File: src/rtl/thor2024_fpu_sequencer_pkg.sv
// thor2024_fpu_sequencer_pkg -- shared types for the FPU sequencer slice.
// Rev 1.0
`default_nettype none
package thor2024_fpu_sequencer_pkg;

  localparam int c_QUE_ENTRIES = 16;
  localparam int c_QUE_NDXW    = $clog2(c_QUE_ENTRIES);

  typedef logic [c_QUE_NDXW-1:0]    que_ndx_t;
  typedef logic [c_QUE_ENTRIES-1:0] que_bitmask_t;

  typedef enum logic [2:0] {
    FOC_ADD  = 3'd0,
    FOC_MUL  = 3'd1,
    FOC_CVT  = 3'd2,
    FOC_DIV  = 3'd3,
    FOC_SQRT = 3'd4
  } fpu_op_class_t;

  typedef enum logic [1:0] {
    FSS_IDLE    = 2'd0,
    FSS_EXEC    = 2'd1,
    FSS_FLUSH   = 2'd2,
    FSS_WAIT_WB = 2'd3
  } fpu_seq_state_t;

endpackage
`default_nettype wire

File: src/rtl/thor2024_fpu_sequencer_if.sv
// thor2024_fpu_sequencer_if -- issue / datapath / writeback signals of the FPU sequencer.
// Rev 1.0
`default_nettype none
interface thor2024_fpu_sequencer_if;
  import thor2024_fpu_sequencer_pkg::*;

  logic          issue_v;
  que_ndx_t      issue_ndx;
  fpu_op_class_t issue_op;
  que_bitmask_t  cancel;
  logic          fpu_idle;
  logic          fpu_start;
  fpu_op_class_t fpu_op;
  que_ndx_t      busy_ndx;
  logic          wb_req;
  que_ndx_t      wb_ndx;
  logic          wb_exc;
  logic          wb_ack;

  modport master (
    output issue_v, issue_ndx, issue_op, cancel, wb_ack,
    input  fpu_idle, fpu_start, fpu_op, busy_ndx, wb_req, wb_ndx, wb_exc
  );

  modport slave (
    input  issue_v, issue_ndx, issue_op, cancel, wb_ack,
    output fpu_idle, fpu_start, fpu_op, busy_ndx, wb_req, wb_ndx, wb_exc
  );

endinterface
`default_nettype wire

File: src/rtl/thor2024_fpu_lat_lookup.sv
// thor2024_fpu_lat_lookup -- class-to-latency map; div/sqrt flagged illegal unless
// THOR_FPU_DIVSQRT_EN is defined. Rev 1.0
`default_nettype none
module thor2024_fpu_lat_lookup
  import thor2024_fpu_sequencer_pkg::*;
#(
  parameter int LAT_ADD  = 4,
  parameter int LAT_MUL  = 5,
  parameter int LAT_CVT  = 3,
`ifdef THOR_FPU_DIVSQRT_EN
  parameter int LAT_DIV  = 24,
  parameter int LAT_SQRT = 32,
`endif
  parameter int CNTW     = 6
) (
  input  fpu_op_class_t   i_op,
  output logic [CNTW-1:0] o_lat,
  output logic            o_illegal
);

  always_comb begin
    o_lat     = CNTW'(LAT_ADD);
    o_illegal = 1'b0;
    case (i_op)
      FOC_ADD:  o_lat = CNTW'(LAT_ADD);
      FOC_MUL:  o_lat = CNTW'(LAT_MUL);
      FOC_CVT:  o_lat = CNTW'(LAT_CVT);
`ifdef THOR_FPU_DIVSQRT_EN
      FOC_DIV:  o_lat = CNTW'(LAT_DIV);
      FOC_SQRT: o_lat = CNTW'(LAT_SQRT);
`else
      // One-cycle pass-through so the exception reaches writeback after E+1
      FOC_DIV, FOC_SQRT: begin
        o_lat     = CNTW'(1);
        o_illegal = 1'b1;
      end
`endif
      default: o_lat = CNTW'(LAT_ADD);
    endcase
  end

endmodule
`default_nettype wire

File: src/rtl/thor2024_fpu_sequencer.sv
// thor2024_fpu_sequencer -- sequences the shared FPU datapath and result-bus handshake.
// THOR_FPU_DIVSQRT_EN enables div/sqrt sequencing. Rev 1.0
`default_nettype none
module thor2024_fpu_sequencer
  import thor2024_fpu_sequencer_pkg::*;
#(
  parameter int LAT_ADD  = 4,
  parameter int LAT_MUL  = 5,
  parameter int LAT_CVT  = 3,
`ifdef THOR_FPU_DIVSQRT_EN
  parameter int LAT_DIV  = 24,
  parameter int LAT_SQRT = 32,
`endif
  parameter int CNTW     = 6
) (
  input  logic                      clk,
  input  logic                      rst,
  thor2024_fpu_sequencer_if.slave   sif
);

  fpu_seq_state_t  r_state, w_state;
  logic [CNTW-1:0] r_cnt, w_cnt;
  logic            r_exc_pend, w_exc_pend;
  que_ndx_t        r_busy_ndx, w_busy_ndx;
  fpu_op_class_t   r_op, w_op;
  logic            w_start;
  logic            r_start, r_idle, r_wb_req, r_wb_exc;
  que_ndx_t        r_wb_ndx;

  logic [CNTW-1:0] w_lat;
  logic            w_illegal;
  logic            w_cnt_term;
  logic            w_cancel_issue;
  logic            w_cancel_busy;

  thor2024_fpu_lat_lookup #(
    .LAT_ADD  (LAT_ADD),
    .LAT_MUL  (LAT_MUL),
    .LAT_CVT  (LAT_CVT),
`ifdef THOR_FPU_DIVSQRT_EN
    .LAT_DIV  (LAT_DIV),
    .LAT_SQRT (LAT_SQRT),
`endif
    .CNTW     (CNTW)
  ) u_lat (
    .i_op      (sif.issue_op),
    .o_lat     (w_lat),
    .o_illegal (w_illegal)
  );

  assign w_cnt_term     = (r_cnt == CNTW'(1));
  assign w_cancel_issue = sif.cancel[sif.issue_ndx];
  assign w_cancel_busy  = sif.cancel[r_busy_ndx];

  always_comb begin
    w_state    = r_state;
    w_cnt      = r_cnt;
    w_exc_pend = r_exc_pend;
    w_busy_ndx = r_busy_ndx;
    w_op       = r_op;
    w_start    = 1'b0;
    case (r_state)
      FSS_IDLE: begin
        if (sif.issue_v) begin
          w_busy_ndx = sif.issue_ndx;
          w_op       = sif.issue_op;
          w_cnt      = w_lat;
          w_exc_pend = w_illegal;
          w_start    = ~w_illegal;
          w_state    = w_cancel_issue ? FSS_FLUSH : FSS_EXEC;
        end
      end
      FSS_EXEC: begin
        w_cnt = r_cnt - CNTW'(1);
        // A flush landing on the terminal cycle has nothing left to drain
        if (w_cancel_busy)   w_state = w_cnt_term ? FSS_IDLE : FSS_FLUSH;
        else if (w_cnt_term) w_state = FSS_WAIT_WB;
      end
      FSS_FLUSH: begin
        w_cnt = r_cnt - CNTW'(1);
        if (w_cnt_term) w_state = FSS_IDLE;
      end
      FSS_WAIT_WB: begin
        if (sif.wb_ack || w_cancel_busy) w_state = FSS_IDLE;
      end
      default: w_state = FSS_IDLE;
    endcase
  end

  always_ff @(posedge clk or posedge rst) begin
    if (rst) begin
      r_state    <= FSS_IDLE;
      r_cnt      <= '0;
      r_exc_pend <= 1'b0;
      r_busy_ndx <= '0;
      r_op       <= FOC_ADD;
      r_start    <= 1'b0;
      r_idle     <= 1'b1;
      r_wb_req   <= 1'b0;
      r_wb_exc   <= 1'b0;
      r_wb_ndx   <= '0;
    end else begin
      r_state    <= w_state;
      r_cnt      <= w_cnt;
      r_exc_pend <= w_exc_pend;
      r_busy_ndx <= w_busy_ndx;
      r_op       <= w_op;
      r_start    <= w_start;
      r_idle     <= (w_state == FSS_IDLE);
      r_wb_req   <= (w_state == FSS_WAIT_WB);
      r_wb_exc   <= (w_state == FSS_WAIT_WB) && w_exc_pend;
      r_wb_ndx   <= w_busy_ndx;
    end
  end

  assign sif.fpu_idle  = r_idle;
  assign sif.fpu_start = r_start;
  assign sif.fpu_op    = r_op;
  assign sif.busy_ndx  = r_busy_ndx;
  assign sif.wb_req    = r_wb_req;
  assign sif.wb_ndx    = r_wb_ndx;
  assign sif.wb_exc    = r_wb_exc;

endmodule
`default_nettype wire

File: src/flat_wrapper.sv
// flat-port wrapper written by rule: the top's interface ports become plain ports
module thor2024_fpu_sequencer_flat import thor2024_fpu_sequencer_pkg::*;
#(
  parameter int LAT_ADD  = 4,
  parameter int LAT_MUL  = 5,
  parameter int LAT_CVT  = 3,

  parameter int CNTW     = 6
)
  (clk, rst, sif_issue_v, sif_issue_ndx, sif_issue_op, sif_cancel, sif_wb_ack, sif_fpu_idle, sif_fpu_start, sif_fpu_op, sif_busy_ndx, sif_wb_req, sif_wb_ndx, sif_wb_exc);
  thor2024_fpu_sequencer_if sif_i ();
  input  logic clk;
  input  logic rst;
  input wire logic [$bits(sif_i.issue_v)-1:0] sif_issue_v;
  input wire logic [$bits(sif_i.issue_ndx)-1:0] sif_issue_ndx;
  input wire logic [$bits(sif_i.issue_op)-1:0] sif_issue_op;
  input wire logic [$bits(sif_i.cancel)-1:0] sif_cancel;
  input wire logic [$bits(sif_i.wb_ack)-1:0] sif_wb_ack;
  output wire logic [$bits(sif_i.fpu_idle)-1:0] sif_fpu_idle;
  output wire logic [$bits(sif_i.fpu_start)-1:0] sif_fpu_start;
  output wire logic [$bits(sif_i.fpu_op)-1:0] sif_fpu_op;
  output wire logic [$bits(sif_i.busy_ndx)-1:0] sif_busy_ndx;
  output wire logic [$bits(sif_i.wb_req)-1:0] sif_wb_req;
  output wire logic [$bits(sif_i.wb_ndx)-1:0] sif_wb_ndx;
  output wire logic [$bits(sif_i.wb_exc)-1:0] sif_wb_exc;
  assign sif_i.issue_v = sif_issue_v;
  assign sif_i.issue_ndx = sif_issue_ndx;
  assign sif_i.issue_op = sif_issue_op;
  assign sif_i.cancel = sif_cancel;
  assign sif_i.wb_ack = sif_wb_ack;
  assign sif_fpu_idle = sif_i.fpu_idle;
  assign sif_fpu_start = sif_i.fpu_start;
  assign sif_fpu_op = sif_i.fpu_op;
  assign sif_busy_ndx = sif_i.busy_ndx;
  assign sif_wb_req = sif_i.wb_req;
  assign sif_wb_ndx = sif_i.wb_ndx;
  assign sif_wb_exc = sif_i.wb_exc;
  thor2024_fpu_sequencer #(.LAT_ADD(LAT_ADD), .LAT_MUL(LAT_MUL), .LAT_CVT(LAT_CVT), .CNTW(CNTW)) u_core (.clk(clk), .rst(rst), .sif(sif_i));
endmodule
File: config.mk
export PLATFORM = ihp-sg13g2
export DESIGN_NAME = thor2024_fpu_sequencer_flat
export DESIGN_NICKNAME = d
export VERILOG_FILES = /design/src/rtl/thor2024_fpu_sequencer_pkg.sv /design/src/rtl/thor2024_fpu_sequencer_if.sv /design/src/rtl/thor2024_fpu_lat_lookup.sv /design/src/rtl/thor2024_fpu_sequencer.sv /design/src/flat_wrapper.sv
export SDC_FILE = /design/constraint.sdc
export NUM_CORES = 1
export LEC_CHECK = 0
export ABC_AREA = 0
export BUFFER_PORTS_ARGS = -buffer_cell sg13g2_buf_2
export CORE_MARGIN = 22
export CORE_UTILIZATION = 52
export DETAILED_ROUTE_END_ITERATION = 7
export GPL_ROUTABILITY_DRIVEN = 0
export PLACE_DENSITY = 0.92
export SLEW_MARGIN = 10
export SYNTH_ARGS = -nofsm -noshare
export SYNTH_HDL_FRONTEND = slang
export SYNTH_SLANG_ARGS = --single-unit
File: constraint.sdc
create_clock -name clk -period 1.3 [get_ports clk]
set_input_delay 0.195 -clock clk [delete_from_list [all_inputs] [get_ports clk]]
set_output_delay 0.195 -clock clk [all_outputs]
set_load 0.005 [all_outputs]
File: ihp-sg13g2_excerpts/config.mk
# Some lines of ihp-sg13g2/config.mk
# A value set with ?= is a default, which the design's own settings replace.
export DONT_USE_CELLS += \
sg13g2_lgcp_1 \
sg13g2_sighold \
sg13g2_slgcp_1 \
sg13g2_dfrbp_2
export MIN_ROUTING_LAYER    ?= Metal2
export MAX_ROUTING_LAYER    ?= Metal5
File: ihp-sg13g2_excerpts/tech.lef
# Some lines of ihp-sg13g2/lef/sg13g2_tech.lef
LAYER Metal2
  TYPE ROUTING ;
  DIRECTION VERTICAL ;
  PITCH 0.48 ;
  WIDTH 0.20 ;
END Metal2
LAYER Metal3
  TYPE ROUTING ;
  DIRECTION HORIZONTAL ;
  PITCH 0.42 ;
  WIDTH 0.20 ;
END Metal3
LAYER Metal4
  TYPE ROUTING ;
  DIRECTION VERTICAL ;
  PITCH 0.48 ;
  WIDTH 0.20 ;
END Metal4
LAYER Metal5
  TYPE ROUTING ;
  DIRECTION HORIZONTAL ;
  PITCH 0.42 ;
  WIDTH 0.20 ;
END Metal5
# Some lines of ihp-sg13g2/lef/sg13g2_stdcell.lef
SITE CoreSite
  CLASS CORE ;
  SIZE 0.48 BY 3.78 ;
END CoreSite
File: ihp-sg13g2_excerpts/setRC.tcl
# Some lines of ihp-sg13g2/setRC.tcl
# Resistance in kohm and capacitance in pF, per um of wire. Final timing uses extracted values instead.
set_layer_rc -layer Metal2 -resistance 2.53519E-03 -capacitance 1.69121E-04
set_layer_rc -layer Metal3 -resistance 1.54329E-03 -capacitance 1.82832E-04
set_layer_rc -layer Metal4 -resistance 6.31424E-04 -capacitance 1.66454E-04
set_layer_rc -layer Metal5 -resistance 6.84051E-04 -capacitance 8.57431E-05
set_wire_rc -signal -resistance 2.07259E-03 -capacitance 1.73072E-04
set_wire_rc -clock -resistance 2.48603E-03 -capacitance 1.44812E-04
File: ihp-sg13g2_excerpts/cells.lib
/* Excerpt of the cell library that the flow read, with its values unchanged. It holds, for a
   selection of cell families, the type with the most instances after synthesis of run 1. Some cells
   of the worst setup path after synthesis of run 1 are included. Some of that path's arcs have
   their delay table, in full. Everything else is left out. */
/* ihp-sg13g2/lib/sg13g2_stdcell_typ_1p20V_25C.lib */
library (sg13g2_stdcell_typ_1p20V_25C) {
  delay_model : table_lookup;
  capacitive_load_unit (1,pf);
  leakage_power_unit : "1pW";
  time_unit : "1ns";
  voltage_unit : "1V";
  nom_temperature : 25;
  nom_voltage : 1.2;
  operating_conditions (sg13g2_stdcell_typ_1p20V_25C) {
    process : 1;
    temperature : 25;
    voltage : 1.2;
  }
  lu_table_template (TIMING_DELAY_7x7ds1) {
    variable_1 : input_net_transition;
    variable_2 : total_output_net_capacitance;
  }
  cell (sg13g2_dfrbpq_1) {
    area : 48.9888;
    cell_leakage_power : 510.516;
    pin (Q) {
      direction : "output";
      function : "IQ";
      max_capacitance : 0.3;
      timing () {
        related_pin : "CLK";
        timing_sense : non_unate;
        timing_type : rising_edge;
        cell_rise (TIMING_DELAY_7x7ds1) {
          index_1 ("0.0186, 0.0966, 0.174, 0.3294, 0.6408, 1.263, 2.5074");
          index_2 ("0.001, 0.0234, 0.039, 0.0648, 0.108, 0.18, 0.3");
          values ( \
            "0.156312, 0.221556, 0.264872, 0.336742, 0.456284, 0.655461, 0.98727", \
            "0.193883, 0.259702, 0.303134, 0.374646, 0.494267, 0.693571, 1.02603", \
            "0.219552, 0.28525, 0.328671, 0.400172, 0.519756, 0.718981, 1.05283", \
            "0.258003, 0.323679, 0.367198, 0.438686, 0.558207, 0.75734, 1.0894", \
            "0.313349, 0.378983, 0.422406, 0.494019, 0.613563, 0.812697, 1.14462", \
            "0.389671, 0.455303, 0.498808, 0.570266, 0.689911, 0.889149, 1.22102", \
            "0.492522, 0.55849, 0.601935, 0.673454, 0.793027, 0.992345, 1.32417" \
          );
        }
      }
    }
    pin (CLK) {
      direction : "input";
      capacitance : 0.00276968;
    }
    pin (D) {
      direction : "input";
      capacitance : 0.00141962;
    }
    pin (RESET_B) {
      direction : "input";
      capacitance : 0.00508666;
    }
    ff (IQ,IQN) {
      clear : "RESET_B'";
      clocked_on : "CLK";
      next_state : "D";
    }
  }
  cell (sg13g2_mux4_1) {
    area : 38.1024;
    cell_leakage_power : 464.975;
    pin (X) {
      direction : "output";
      function : "(A0*(!S0*!S1))+(A1*(S0*!S1))+(A2*(!S0*S1))+(A3*(S0*S1))";
      max_capacitance : 0.3;
    }
    pin (A0) {
      direction : "input";
      capacitance : 0.0027824;
    }
    pin (A1) {
      direction : "input";
      capacitance : 0.00275974;
    }
    pin (A2) {
      direction : "input";
      capacitance : 0.00278105;
    }
    pin (A3) {
      direction : "input";
      capacitance : 0.00284281;
    }
    pin (S0) {
      direction : "input";
      capacitance : 0.00824878;
    }
    pin (S1) {
      direction : "input";
      capacitance : 0.00501805;
    }
  }
  cell (sg13g2_nand3_1) {
    area : 9.072;
    pin (Y) {
      direction : "output";
      function : "!(A*B*C)";
      max_capacitance : 0.3;
      timing () {
        related_pin : "C";
        timing_sense : negative_unate;
        timing_type : combinational;
        cell_fall (TIMING_DELAY_7x7ds1) {
          index_1 ("0.0186, 0.0966, 0.174, 0.3294, 0.6408, 1.263, 2.5074");
          index_2 ("0.001, 0.0234, 0.039, 0.0648, 0.108, 0.18, 0.3");
          values ( \
            "0.0571511, 0.192513, 0.285443, 0.439264, 0.696317, 1.12471, 1.839", \
            "0.0828929, 0.223763, 0.317191, 0.471129, 0.728545, 1.15743, 1.87152", \
            "0.099889, 0.250183, 0.344842, 0.499122, 0.756678, 1.18554, 1.8998", \
            "0.123249, 0.295429, 0.395541, 0.55316, 0.811579, 1.24064, 1.95658", \
            "0.153729, 0.37037, 0.482429, 0.65214, 0.919915, 1.35218, 2.06685", \
            "0.191117, 0.4857, 0.621321, 0.817591, 1.11162, 1.56554, 2.29138", \
            "0.248953, 0.650458, 0.832689, 1.07665, 1.42319, 1.93123, 2.70611" \
          );
        }
      }
    }
    pin (A) {
      direction : "input";
      capacitance : 0.00287977;
    }
    pin (B) {
      direction : "input";
      capacitance : 0.00300949;
    }
    pin (C) {
      direction : "input";
      capacitance : 0.00297917;
    }
  }
  cell (sg13g2_nor2_1) {
    area : 7.2576;
    cell_leakage_power : 82.9235;
    pin (Y) {
      direction : "output";
      function : "!(A+B)";
      max_capacitance : 0.3;
    }
    pin (A) {
      direction : "input";
      capacitance : 0.00304068;
    }
    pin (B) {
      direction : "input";
      capacitance : 0.00291906;
    }
  }
}
== Use of the excerpt's cells after synthesis of run 1 ==
{| class="wikitable"
|+ Cells by type
! library cell !! number !! total area (um2)
|-
| dfrbpq_1 || 20 || 979.8
|-
| mux4_1 || 10 || 381.0
|-
| nor2_1 || 8 || 58.1
|-
| nand3_1 || 1 || 9.1
|-
| types not in the excerpt (21) || 72 || 749.3
|-
| total || 111 || 2177.2
|}

== Slew, load and delay along the worst setup path after synthesis of run 1 ==
No wires, ideal clock.

* Path kind: reg-to-reg
* Launch clock arrival: 0.0000 ns

{| class="wikitable"
|+ Arcs
! library cell !! timing arc !! edge in and out !! input slew (ns) !! load capacitance (pF) !! arc delay (ns) !! arrival at the output (ns)
|-
| dfrbpq_1 || CLK->Q || rise->rise || 0.0000 || 0.0160 || 0.1910 || 0.1910
|-
| buf_8 || A->X || rise->rise || 0.0747 || 0.0421 || 0.0994 || 0.2903
|-
| mux4_1 || S0->X || rise->fall || 0.0365 || 0.0028 || 0.2104 || 0.5008
|-
| mux4_1 || A3->X || fall->fall || 0.0379 || 0.0113 || 0.2163 || 0.7170
|-
| xnor2_1 || A->Y || fall->fall || 0.0638 || 0.0029 || 0.1001 || 0.8172
|-
| a221oi_1 || B1->Y || fall->rise || 0.0424 || 0.0064 || 0.1522 || 0.9694
|-
| nand3_1 || C->Y || rise->fall || 0.1512 || 0.0014 || 0.0977 || 1.0671
|}

* Arrival time: 1.0671 ns
* Required time: 1.1706 ns
* Path slack: 0.1036 ns

==> flow_summary_export.csv, run 1 <==
group,metric,value,unit
floorplanning,die_area,11800,um2
sta,maxSlewHeadroom,90.7,%
floorplanning,start_util,56.0,%
worst_setup_path,start_kind,"flip-flop",
placed_design,place_inst,151,
finish,fin_cells,159,
drt,wl,4.63,mm
clock_network,cts_inserted_buffers,5,
power,powerDensity,983,nW/um2
sta,slew_viol_final,0,
finish,n_fill_cell,186,
finish,final_nets,188,
worst_setup_path,worstPathArrival,1.36,ns
finish,fin_util,66.7,%
floorplanning,rows,16,
drt,drt-metal2-wl,2.30,mm
power,leakage,0.0991,uW
clock_network,cts_tree,"built",
finish,stdcell_area,2590,um2
drt,wl_metal4,157,um
global_routing,antenna_found_initial,0,
global_routing,first_global_vias,1048,
placed_design,dp_hpwl,3.86,mm
status,status,"complete, no violations",
flow_run,max-cap-violations,0,
clock_network,cts_hold_buffers,0,
global_routing,grt_pass1_wl,7.17,mm
drt,wl_per_cell,29.1,um
yosys,synth_seq_cells,20,
finish,syn2layout_area_growth,19.1,%
yosys,yosys_warnings,1,
worst_setup_path,r2r-start,"u_core.sif.busy_ndx[1]",
drt,remaining_drc_errors,0,
clock_network,cts-root-buf,"buf_2",
clock_network,cts_sinks,20,
yosys,synth-simple-area-share,15.2,%
power,p_total,2550,uW
floorplanning,fp.dieW,109,um
finish,seqCellArea,982,um2
finish,drive_gt1_share,30.2,%
finish,multi_input_area,1080,um2
sta,final_hold_viol_count,0,
hold_path,min_path_type,"input pin to flip-flop",
sta,rsz0062_at_grt,"true",
drt,first_pass_iters,5,
yosys,syn_inst,111,
sta,period_needed,1.30,ns
worst_setup_path,crit_path_max_fanout,7,
sta,hold_slack,0.211,ns
clock_network,clkLatencyLatePin,0.19,ns
drt,via_per_inst,6.33,
drt,vias,1006,
yosys,yosys.area_share.xor_xnor,3.33,%
placed_design,portBuffers,41,
drt,drtAntennaViolNets,0,
worst_setup_path,cp_data_required_time,1.37,ns
global_routing,track_usage,5.45,%
floorplanning,taps,0,
drt,wl_metal3,2.17,mm
clock_network,cts_buffer_depth,2,
sta,max_freq,772,MHz
yosys,synth_seq_area_share,45.0,%
global_routing,grt_overflow,0,
clock_network,htreeDepth,2,
sta,min_period_over_period,99.6,%
yosys,yosys-mux-area-fraction,23.4,%
hold_path,hold_start,"sif_issue_op[0]",
power,peakVddDrop,0.00983,V
worst_setup_path,crit_type,"flip-flop to flip-flop",
sta,setup_viol,0,
yosys,synth_fp_nets,138,
yosys,yosysUniqueCellTypes,25,
clock_network,path_clk_slew,0.06,ns
yosys,syn_area_per_cell,19.6,um2
yosys,synthesis.area,2180,um2
worst_setup_path,end_kind,"flip-flop",
yosys,synth_compound_area_share,7.75,%
sta,drv_fanout,0,
global_routing,grt_max_degree,9,
floorplanning,design.core.area,3890,um2
floorplanning,die_h,109,um
finish,antenna_cells,0,
yosys,synth_comb_area_leader,"multiplexers",
worst_setup_path,crit_start,"u_core.sif.busy_ndx[1]",
placed_design,placed_area,2520,um2
sta,skew,0.0101,ns
floorplanning,ios,42,
sta,worst_pin_slew,0.233,ns
drt,initialDrtViolationCount,76,
==> sequential cells by signal (all words and copies together), names as in the netlist <==
name,count
u_core.sif.wb_exc,1
u_core.sif.fpu_start,1
u_core.sif.fpu_idle,1
u_core.sif.busy_ndx,4
u_core.sif.wb_req,1
u_core.r_exc_pend,1
u_core.r_state,2
u_core.r_cnt,6
u_core.sif.fpu_op,3
==> per-layer routing <==
| metal | share of wire, % | up-vias | GRT usage, % |
|---|---|---|---|
| Metal2 | 50 | 456 | 13.2 |
| Metal5 | 0 | - | 0 |
| Metal4 | 3.4 | 0 | 0 |
| Metal3 | 47 | 33 | 9.10 |
| Metal1 | - | 517 | - |
==> final cells by class <==
cell class	instances	area share [%]
Timing Repair Buffer	52	17.4
Inverter	6	1.26
Sequential cell	20	37.9
Multi-Input combinational cell	76	41.7
Clock buffer	5	1.75
==> Yosys cell counts <==
cell,instances,area (um2)
a21oi_1,5,45.4
nor4_1,2,21.8
and2_1,3,27.2
a22oi_1,2,21.7
or2_1,1,9.07
nor2_1,8,58.1
o21ai_1,5,45.4
buf_1,7,50.8
mux2_1,6,109
nand2_1,6,43.5
nor3_1,3,27.2
nand3_1,1,9.07
xor2_1,1,14.5
mux2_2,1,20.0
mux4_1,10,381
a221oi_1,3,43.5
nor2b_1,5,45.4
xnor2_1,4,58.1
nand3b_1,2,25.4
nand2b_1,7,63.5
buf_2,1,9.07
inv_1,6,32.7
dfrbpq_1,20,980
buf_8,1,23.6
a21o_1,1,12.7
==> where the power goes <==
part	total, uW	internal (uW)	switching (uW)
combinational	996	586	410
sequential	1350	1200	153
clock	199	76.5	122
==> metrics by stage <==
stage / TNS (ns) / setup slack [ns]
floorplan: 0 / 0.104
global placement: 0 / 0.00482
detailed placement: -0.129 / -0.0831
CTS: 0 / 0.00948
global route: -0.0850 / -0.0690
finish: 0 / 0.00455
==> cells by family (layout without fill, tap and decap cells) <==
family | count (synthesis) | in the layout
compound gates | 16 | 16
xor+xnor | 5 | 5
flops | 20 | 20
simple gates | 38 | 38
buf+inv | 15 | 63
mux | 17 | 17
==> worst max-delay path, stage by stage (launching register included) <==
cell and delay [ns]:
dfrbpq_2 0.27, mux4_1 0.27, mux4_1 0.23, xnor2_1 0.11, a221oi_1 0.18, nand3_1 0.11
==> final timing paths <==
| kind | endpoint | cells past startpoint | slack, ns |
|---|---|---|---|
| hold / removal | u_core.sif.fpu_start | 2 | 0.21 |
| setup / recovery | u_core.sif.fpu_idle | 5 | 0.005 |
| hold reg to reg | u_core.r_exc_pend | 2 | 0.31 |
| min in group asynchronous | u_core.sif.fpu_op[1] | 2 | 0.34 |
| setup reg to reg | u_core.sif.fpu_idle | 5 | 0.005 |
| max in group asynchronous | u_core.sif.busy_ndx[3] | 3 | 0.72 |
==> cells in the final DEF (no fill, tap or decap), types with 6 or more instances in the layout <==
cell	instances
nor2_1	8
inv_1	6
buf_1	11
mux4_1	10
nand2_1	6
dfrbpq_1	19
buf_2	46
nand2b_1	7
mux2_1	6
==> repair_timing <==
| action | CTS | global route |
|---|---|---|
| setup buffers | 0 | 3 |
| pin swaps | 0 | 0 |
| endpoints found under the setup margin | 2 | 2 |
| cloned | 0 | 0 |
| gates resized for setup | 1 | 0 |
Power figures use the tool's default switching activity.
==> run 2, diff against run 1 <==
--- a/config.mk
+++ b/config.mk
@@ -5,10 +5,10 @@
 export SDC_FILE = /design/constraint.sdc
 export NUM_CORES = 1
 export LEC_CHECK = 0
-export ABC_AREA = 0
+export ABC_AREA = 1
 export BUFFER_PORTS_ARGS = -buffer_cell sg13g2_buf_2
-export CORE_MARGIN = 22
-export CORE_UTILIZATION = 52
+export CORE_MARGIN = 20
+export CORE_UTILIZATION = 53
 export DETAILED_ROUTE_END_ITERATION = 7
 export GPL_ROUTABILITY_DRIVEN = 0
 export PLACE_DENSITY = 0.92
==> constraint.sdc (replaced) <==
create_clock -name clk -period 1.3 [get_ports clk]
set_input_delay 0.26 -clock clk [delete_from_list [all_inputs] [get_ports clk]]
set_output_delay 0.26 -clock clk [all_outputs]
set_load 0.005 [all_outputs]
==> flow_summary_export.csv, run 2 <==
group,metric,value,unit
sta,rsz0062_at_grt,"false",
yosys,synthTopCellsByArea,"dfrbpq_1 40%, nand3_1 10%, nand2_1 8.6%",
placed_design,portBuffers,41,
clock_network,cts_setup_buffers,0,
clock_network,clkLatencyLatePin,0.19,ns
finish,final_common_cell,"buf_2",
floorplanning,design.core.area,4350,um2
yosys,yosysUniqueCellTypes,22,
finish,largest_register_ff_count,6,
finish,final_nets,259,
floorplanning,ios,42,
drt,vias,1266,
floorplanning,die_area,11600,um2
drt,remaining_drc_errors,0,
drt,initialDrtViolationCount,62,
yosys,synth_top_area_cell,"dfrbpq_1",
drt,wl,4.67,mm
yosys,syn_inst,183,
worst_setup_path,end_kind,"flip-flop",
floorplanning,fp.dieW,108,um
yosys,synth_seq_cells,20,
clock_network,cts_sinks,20,
floorplanning,taps,0,
sta,worst_pin_slew,0.219,ns
yosys,yosysMostFrequentCell,"nand2_1",
power,leakage,0.111,uW
drt,wl_per_cell,20.3,um
sta,final_hold_viol_count,0,
finish,mostFrequentLayoutCells,"49 x buf_2, 29 x nand2_1, 27 x nand3_1",
drt,wl_metal3,2.02,mm
worst_setup_path,cp_top_family,"simple AND/OR/NAND/NOR gates",
sta,maxSlewHeadroom,91.3,%
worst_setup_path,start_kind,"flip-flop",
yosys,synth_top_area_share,40.1,%
power,peakVddDrop,0.0114,V
finish,syn2layout_area_growth,14.1,%
worst_setup_path,path_cells,"inv_16 -> buf_1 -> nand2_1 -> nand3_1 -> nand3_1 -> nand3_1 -> nand2_2 -> nand2_1 -> nand2_1 -> nand2_1 -> nor2_2 -> nand2_1",
global_routing,track_usage,6.11,%
drt,drt-metal2-wl,2.60,mm
status,status,"complete, no violations",
finish,max_flop_register,"u_core.r_cnt",
worst_setup_path,crit_buf_inv,2,
clock_network,cts_resized,0,
sta,skew,0.00625,ns
placed_design,dp_hpwl,3.95,mm
worst_setup_path,crit_top_cell,"nand2_1",
floorplanning,die_h,108,um
clock_network,cts_hold_buffers,0,
sta,max_freq,900,MHz
sta,tns,0,ns
yosys,yosys_warnings,1,
drt,first_pass_iters,4,
clock_network,path_clk_slew,0.06,ns
worst_setup_path,worstPathArrival,1.19,ns
global_routing,first_global_vias,1311,
sta,drv_fanout,0,
clock_network,cts_buffer_depth,2,
sta,min_period_over_period,85.5,%
worst_setup_path,crit_path_max_fanout,6,
yosys,syn_area_per_cell,13.3,um2
drt,via_per_inst,5.50,
drt,wl_metal4,41,um
worst_setup_path,crit_type,"flip-flop to flip-flop",
hold_path,min_path_type,"input pin to flip-flop",
sta,period_needed,1.11,ns
global_routing,grt_max_degree,9,
finish,drive_gt1_share,28.7,%
flow_run,max-cap-violations,0,
worst_setup_path,cp_data_required_time,1.38,ns
global_routing,grt_overflow,0,
yosys,synth_fp_nets,210,
yosys,synthTopCellsByCount,"29 x nand2_1, 27 x nand3_1, 26 x inv_1, 20 x dfrbpq_1, 15 x o21ai_1",
sta,setup_viol,0,
power,powerDensity,886,nW/um2
clock_network,cts_inserted_buffers,5,
drt,drtAntennaViolNets,0,
global_routing,grt_pass1_wl,7.70,mm
power,p_total,2470,uW
finish,antenna_cells,0,
yosys,ys.flop_type,"dfrbpq_1",
worst_setup_path,slowest_stage,"dfrbpq_2",
floorplanning,start_util,56.1,%
sta,slew_viol_final,0,
clock_network,cts-root-buf,"buf_2",
worst_setup_path,max_stage_delay,0.27,ns
global_routing,antenna_found_initial,0,
yosys,synthesis.area,2440,um2
clock_network,htreeDepth,2,
floorplanning,rows,17,
yosys,synth_seq_area_share,40.1,%
clock_network,cts_tree,"built",
finish,n_fill_cell,244,
[run 2: path summary, 6_finish.rpt]
check | from | to | slack (ns) | cells past startpoint
max | u_core.sif.busy_ndx[2] | u_core.sif.fpu_idle | 0.19 | 12
min | sif_issue_ndx[1] | u_core.sif.busy_ndx[1] | 0.27 | 3
max reg2reg | u_core.sif.busy_ndx[2] | u_core.sif.fpu_idle | 0.19 | 12
min reg2reg | u_core.r_cnt[5] | u_core.r_cnt[5] | 0.30 | 1
max in group asynchronous | rst | u_core.sif.busy_ndx[3] | 0.60 | 3
min in group asynchronous | rst | u_core.sif.fpu_op[0] | 0.44 | 2
[run 2: per-layer routing]
layer	global-route usage, %	part of all wire [%]
Metal3	9.26	43
Metal4	0	0.88
Metal5	0	0.15
Metal2	16.0	56
[run 2: through the flow]
step	instances	utilization, %	instance area (um2)	hold WS [ns]	worst slack [ns]
finish	230	64.0	2790	0.268	0.188
global route	230	64.0	2790	0.252	0.0296
CTS	230	64.0	2780	0.249	0.0609
detailed placement	225	62.9	2740	0.283	0.0726
global placement	225	62.9	2740	0.279	0.106
floorplan	183	-	2440	0.262	0.317
[run 2: area by class of cell]
class	instances	area, um2	share of cell area (%)
flip-flops and latches	20	982	35.2
multi-input cells	126	1120	40.1
clock buffers	5	45.4	1.63
inverters	29	198	7.10
repair buffers	50	443	15.9
[run 2: where the power goes]
group / total (uW) / switching, uW / internal, uW
clock network: 199 / 122 / 76.5
registers: 1330 / 140 / 1190
logic: 934 / 527 / 407
[run 2: cells by family (layout without fill, tap and decap cells)]
logic type	count (synthesis)	after routing	synth area share [%]
simple gates	94	94	33.4
buf+inv	37	84	14.1
flops	20	20	40.1
compound gates	32	32	12.4
[run 2: tightest hold or removal path: cells and delay by family]
kind	cells	cell delay, ns
buf+inv	1	0.08
simple gates	1	0.05
compound gates	1	0.04
==> run 3, diff against run 2 <==
--- a/config.mk
+++ b/config.mk
@@ -12,6 +12,7 @@
 export DETAILED_ROUTE_END_ITERATION = 7
 export GPL_ROUTABILITY_DRIVEN = 0
 export PLACE_DENSITY = 0.92
+export REMOVE_ABC_BUFFERS = 1
 export SLEW_MARGIN = 10
 export SYNTH_ARGS = -nofsm -noshare
 export SYNTH_HDL_FRONTEND = slang
==> flow_summary_export.csv, run 3 (synthesis gave the netlist of run 2 again) <==
group,metric,value,unit
status,status,"complete, no violations",
clock_network,cts-root-buf,"buf_2",
sta,hold_slack,0.270,ns
clock_network,cts_sinks,20,
sta,drv_fanout,0,
global_routing,antenna_found_initial,0,
worst_setup_path,worstPathArrival,1.22,ns
power,comb_power_share,38.1,%
sta,slew_viol_final,0,
power,pwr-share-seq,53.9,%
worst_setup_path,slowest_stage,"dfrbpq_2",
power,peakVddDrop,0.00993,V
drt,initialDrtViolationCount,47,
clock_network,path_clk_slew,0.05,ns
worst_setup_path,r2r_cells,11,
sta,setup_viol,0,
worst_setup_path,crit_top_cell,"nand2_1",
sta,min_period_over_period,88.1,%
worst_setup_path,start_kind,"flip-flop",
power,leakage,0.107,uW
clock_network,cts_setup_buffers,0,
drt,first_pass_iters,4,
power,power.internal,1670,uW
finish,fin_cells,230,
worst_setup_path,crit_buf_inv,1,
clock_network,cts_inserted_buffers,5,
finish,fin_util,64.0,%
finish,final_nets,259,
drt,vias,1258,
drt,remaining_drc_errors,0,
drt,drtAntennaViolNets,0,
floorplanning,start_util,56.1,%
floorplanning,fp.dieW,108,um
clock_network,cts_tree,"built",
global_routing,grt_pass1_wl,7.84,mm
drt,wl,4.66,mm
worst_setup_path,cp.depth,11,
finish,syn2layout_area_growth,14.1,%
placed_design,portBuffers,41,
clock_network,htreeDepth,2,
sta,rsz0062_at_grt,"false",
clock_network,cts_buffer_depth,2,
sta,final_hold_viol_count,0,
hold_path,whs_path_depth,3,
clock_network,cts_resized,0,
finish,antenna_cells,0,
clock_network,cts_hold_buffers,0,
global_routing,first_global_vias,1303,
finish,mostFrequentLayoutCells,"49 x buf_2, 29 x nand2_1, 27 x nand3_1",
sta,fin_ws,0.155,ns
power,clkPwrFrac,8.0,%
placed_design,place_inst,225,
worst_setup_path,max_stage_delay,0.25,ns
sta,period_needed,1.14,ns
hold_path,min_path_type,"input pin to flip-flop",
placed_design,dp_slack,0.0487,ns
power,p_sw_share,32.4,%
finish,drive_gt1_share,28.7,%
finish,largest_register_ff_count,6,
floorplanning,taps,0,
worst_setup_path,path_cells,"buf_2 -> nand2_1 -> nand3_1 -> nand3_1 -> nand3_1 -> nand2_2 -> nand2_1 -> nand2_1 -> nand2_1 -> nor2_2 -> nand2_1",
flow_run,max-cap-violations,0,
floorplanning,die_area,11600,um2
global_routing,track_usage,6.19,%
sta,skew,0.00587,ns
power,powerDensity,889,nW/um2
sta,tns,0,ns
drt,wl_per_cell,20.3,um
worst_setup_path,crit_type,"flip-flop to flip-flop",
global_routing,grt_max_degree,9,
finish,final_common_cell,"buf_2",
power,switchingPower,801,uW
floorplanning,rows,17,
finish,max_flop_register,"u_core.r_cnt",
floorplanning,design.core.area,4350,um2
sta,worst_pin_slew,0.234,ns
worst_setup_path,end_kind,"flip-flop",
worst_setup_path,crit_path_max_fanout,8,
worst_setup_path,cp_data_required_time,1.37,ns
worst_setup_path,cp_top_family,"simple AND/OR/NAND/NOR gates",
floorplanning,die_h,108,um
floorplanning,ios,42,
global_routing,grt_overflow,0,
sta,max_freq,873,MHz
drt,via_per_inst,5.47,
clock_network,clkLatencyLatePin,0.19,ns
placed_design,dp_hpwl,3.99,mm
sta,maxSlewHeadroom,90.7,%
-- run 3: cell counts in the layout (fill, tap and decap cells not counted) --
Identical to the previous run, type by type.
-- run 3: worst paths after layout --
check,start,to,slack (ns)
worst max-delay path,u_core.sif.busy_ndx[2],u_core.sif.fpu_idle,0.16
worst min-delay path,sif_issue_ndx[3],u_core.sif.busy_ndx[3],0.27
worst max register to register,u_core.sif.busy_ndx[2],u_core.sif.fpu_idle,0.16
worst min register to register,u_core.r_exc_pend,u_core.r_exc_pend,0.30
max in group asynchronous,rst,u_core.r_exc_pend,0.62
min in group asynchronous,rst,u_core.sif.fpu_op[2],0.37
-- run 3: per-layer routing --
| metal | vias to the layer above | GRT usage (%) | routed length [um] |
|---|---|---|---|
| Metal5 | - | 0 | 0 |
| Metal4 | 0 | 0 | 157 |
| Metal3 | 27 | 8.32 | 1790 |
| Metal2 | 531 | 17.6 | 2710 |
| Metal1 | 700 | - | - |
-- run 3: stage by stage --
| stage | cell area [um2] | power (uW) |
|---|---|---|
| finish | 2790 | 2480 |
| global route | 2790 | 2650 |
| CTS | 2780 | 2490 |
| detailed placement | 2740 | 2290 |
| global placement | 2740 | 2250 |
| floorplan | 2300 | 1930 |
-- run 3: power groups by stage --
stage                     Clock (uW)  Combinational [uW]  Sequential, uW
after floorplan                    0                 595            1330
after global placement             0                 911            1340
after detailed placement           0                 942            1340
after CTS                        204                 951            1330
after global routing             223                1080            1360
final                            199                 942            1330
-- run 3: worst register-to-register path: stages, from the launching register on --
cell and delay (ns):
dfrbpq_2 0.25, buf_2 0.14, nand2_1 0.05, nand3_1 0.09, nand3_1 0.07, nand3_1 0.10
nand2_2 0.07, nand2_1 0.06, nand2_1 0.04, nand2_1 0.06, nor2_2 0.06, nand2_1 0.04
-- run 3: area by class of cell --
class / count / area (um2)
Fill cell: 256 / 1560
Multi-Input combinational cell: 126 / 1120
Sequential cell: 20 / 982
Timing Repair Buffer: 50 / 443
Inverter: 29 / 198
Clock buffer: 5 / 45.4
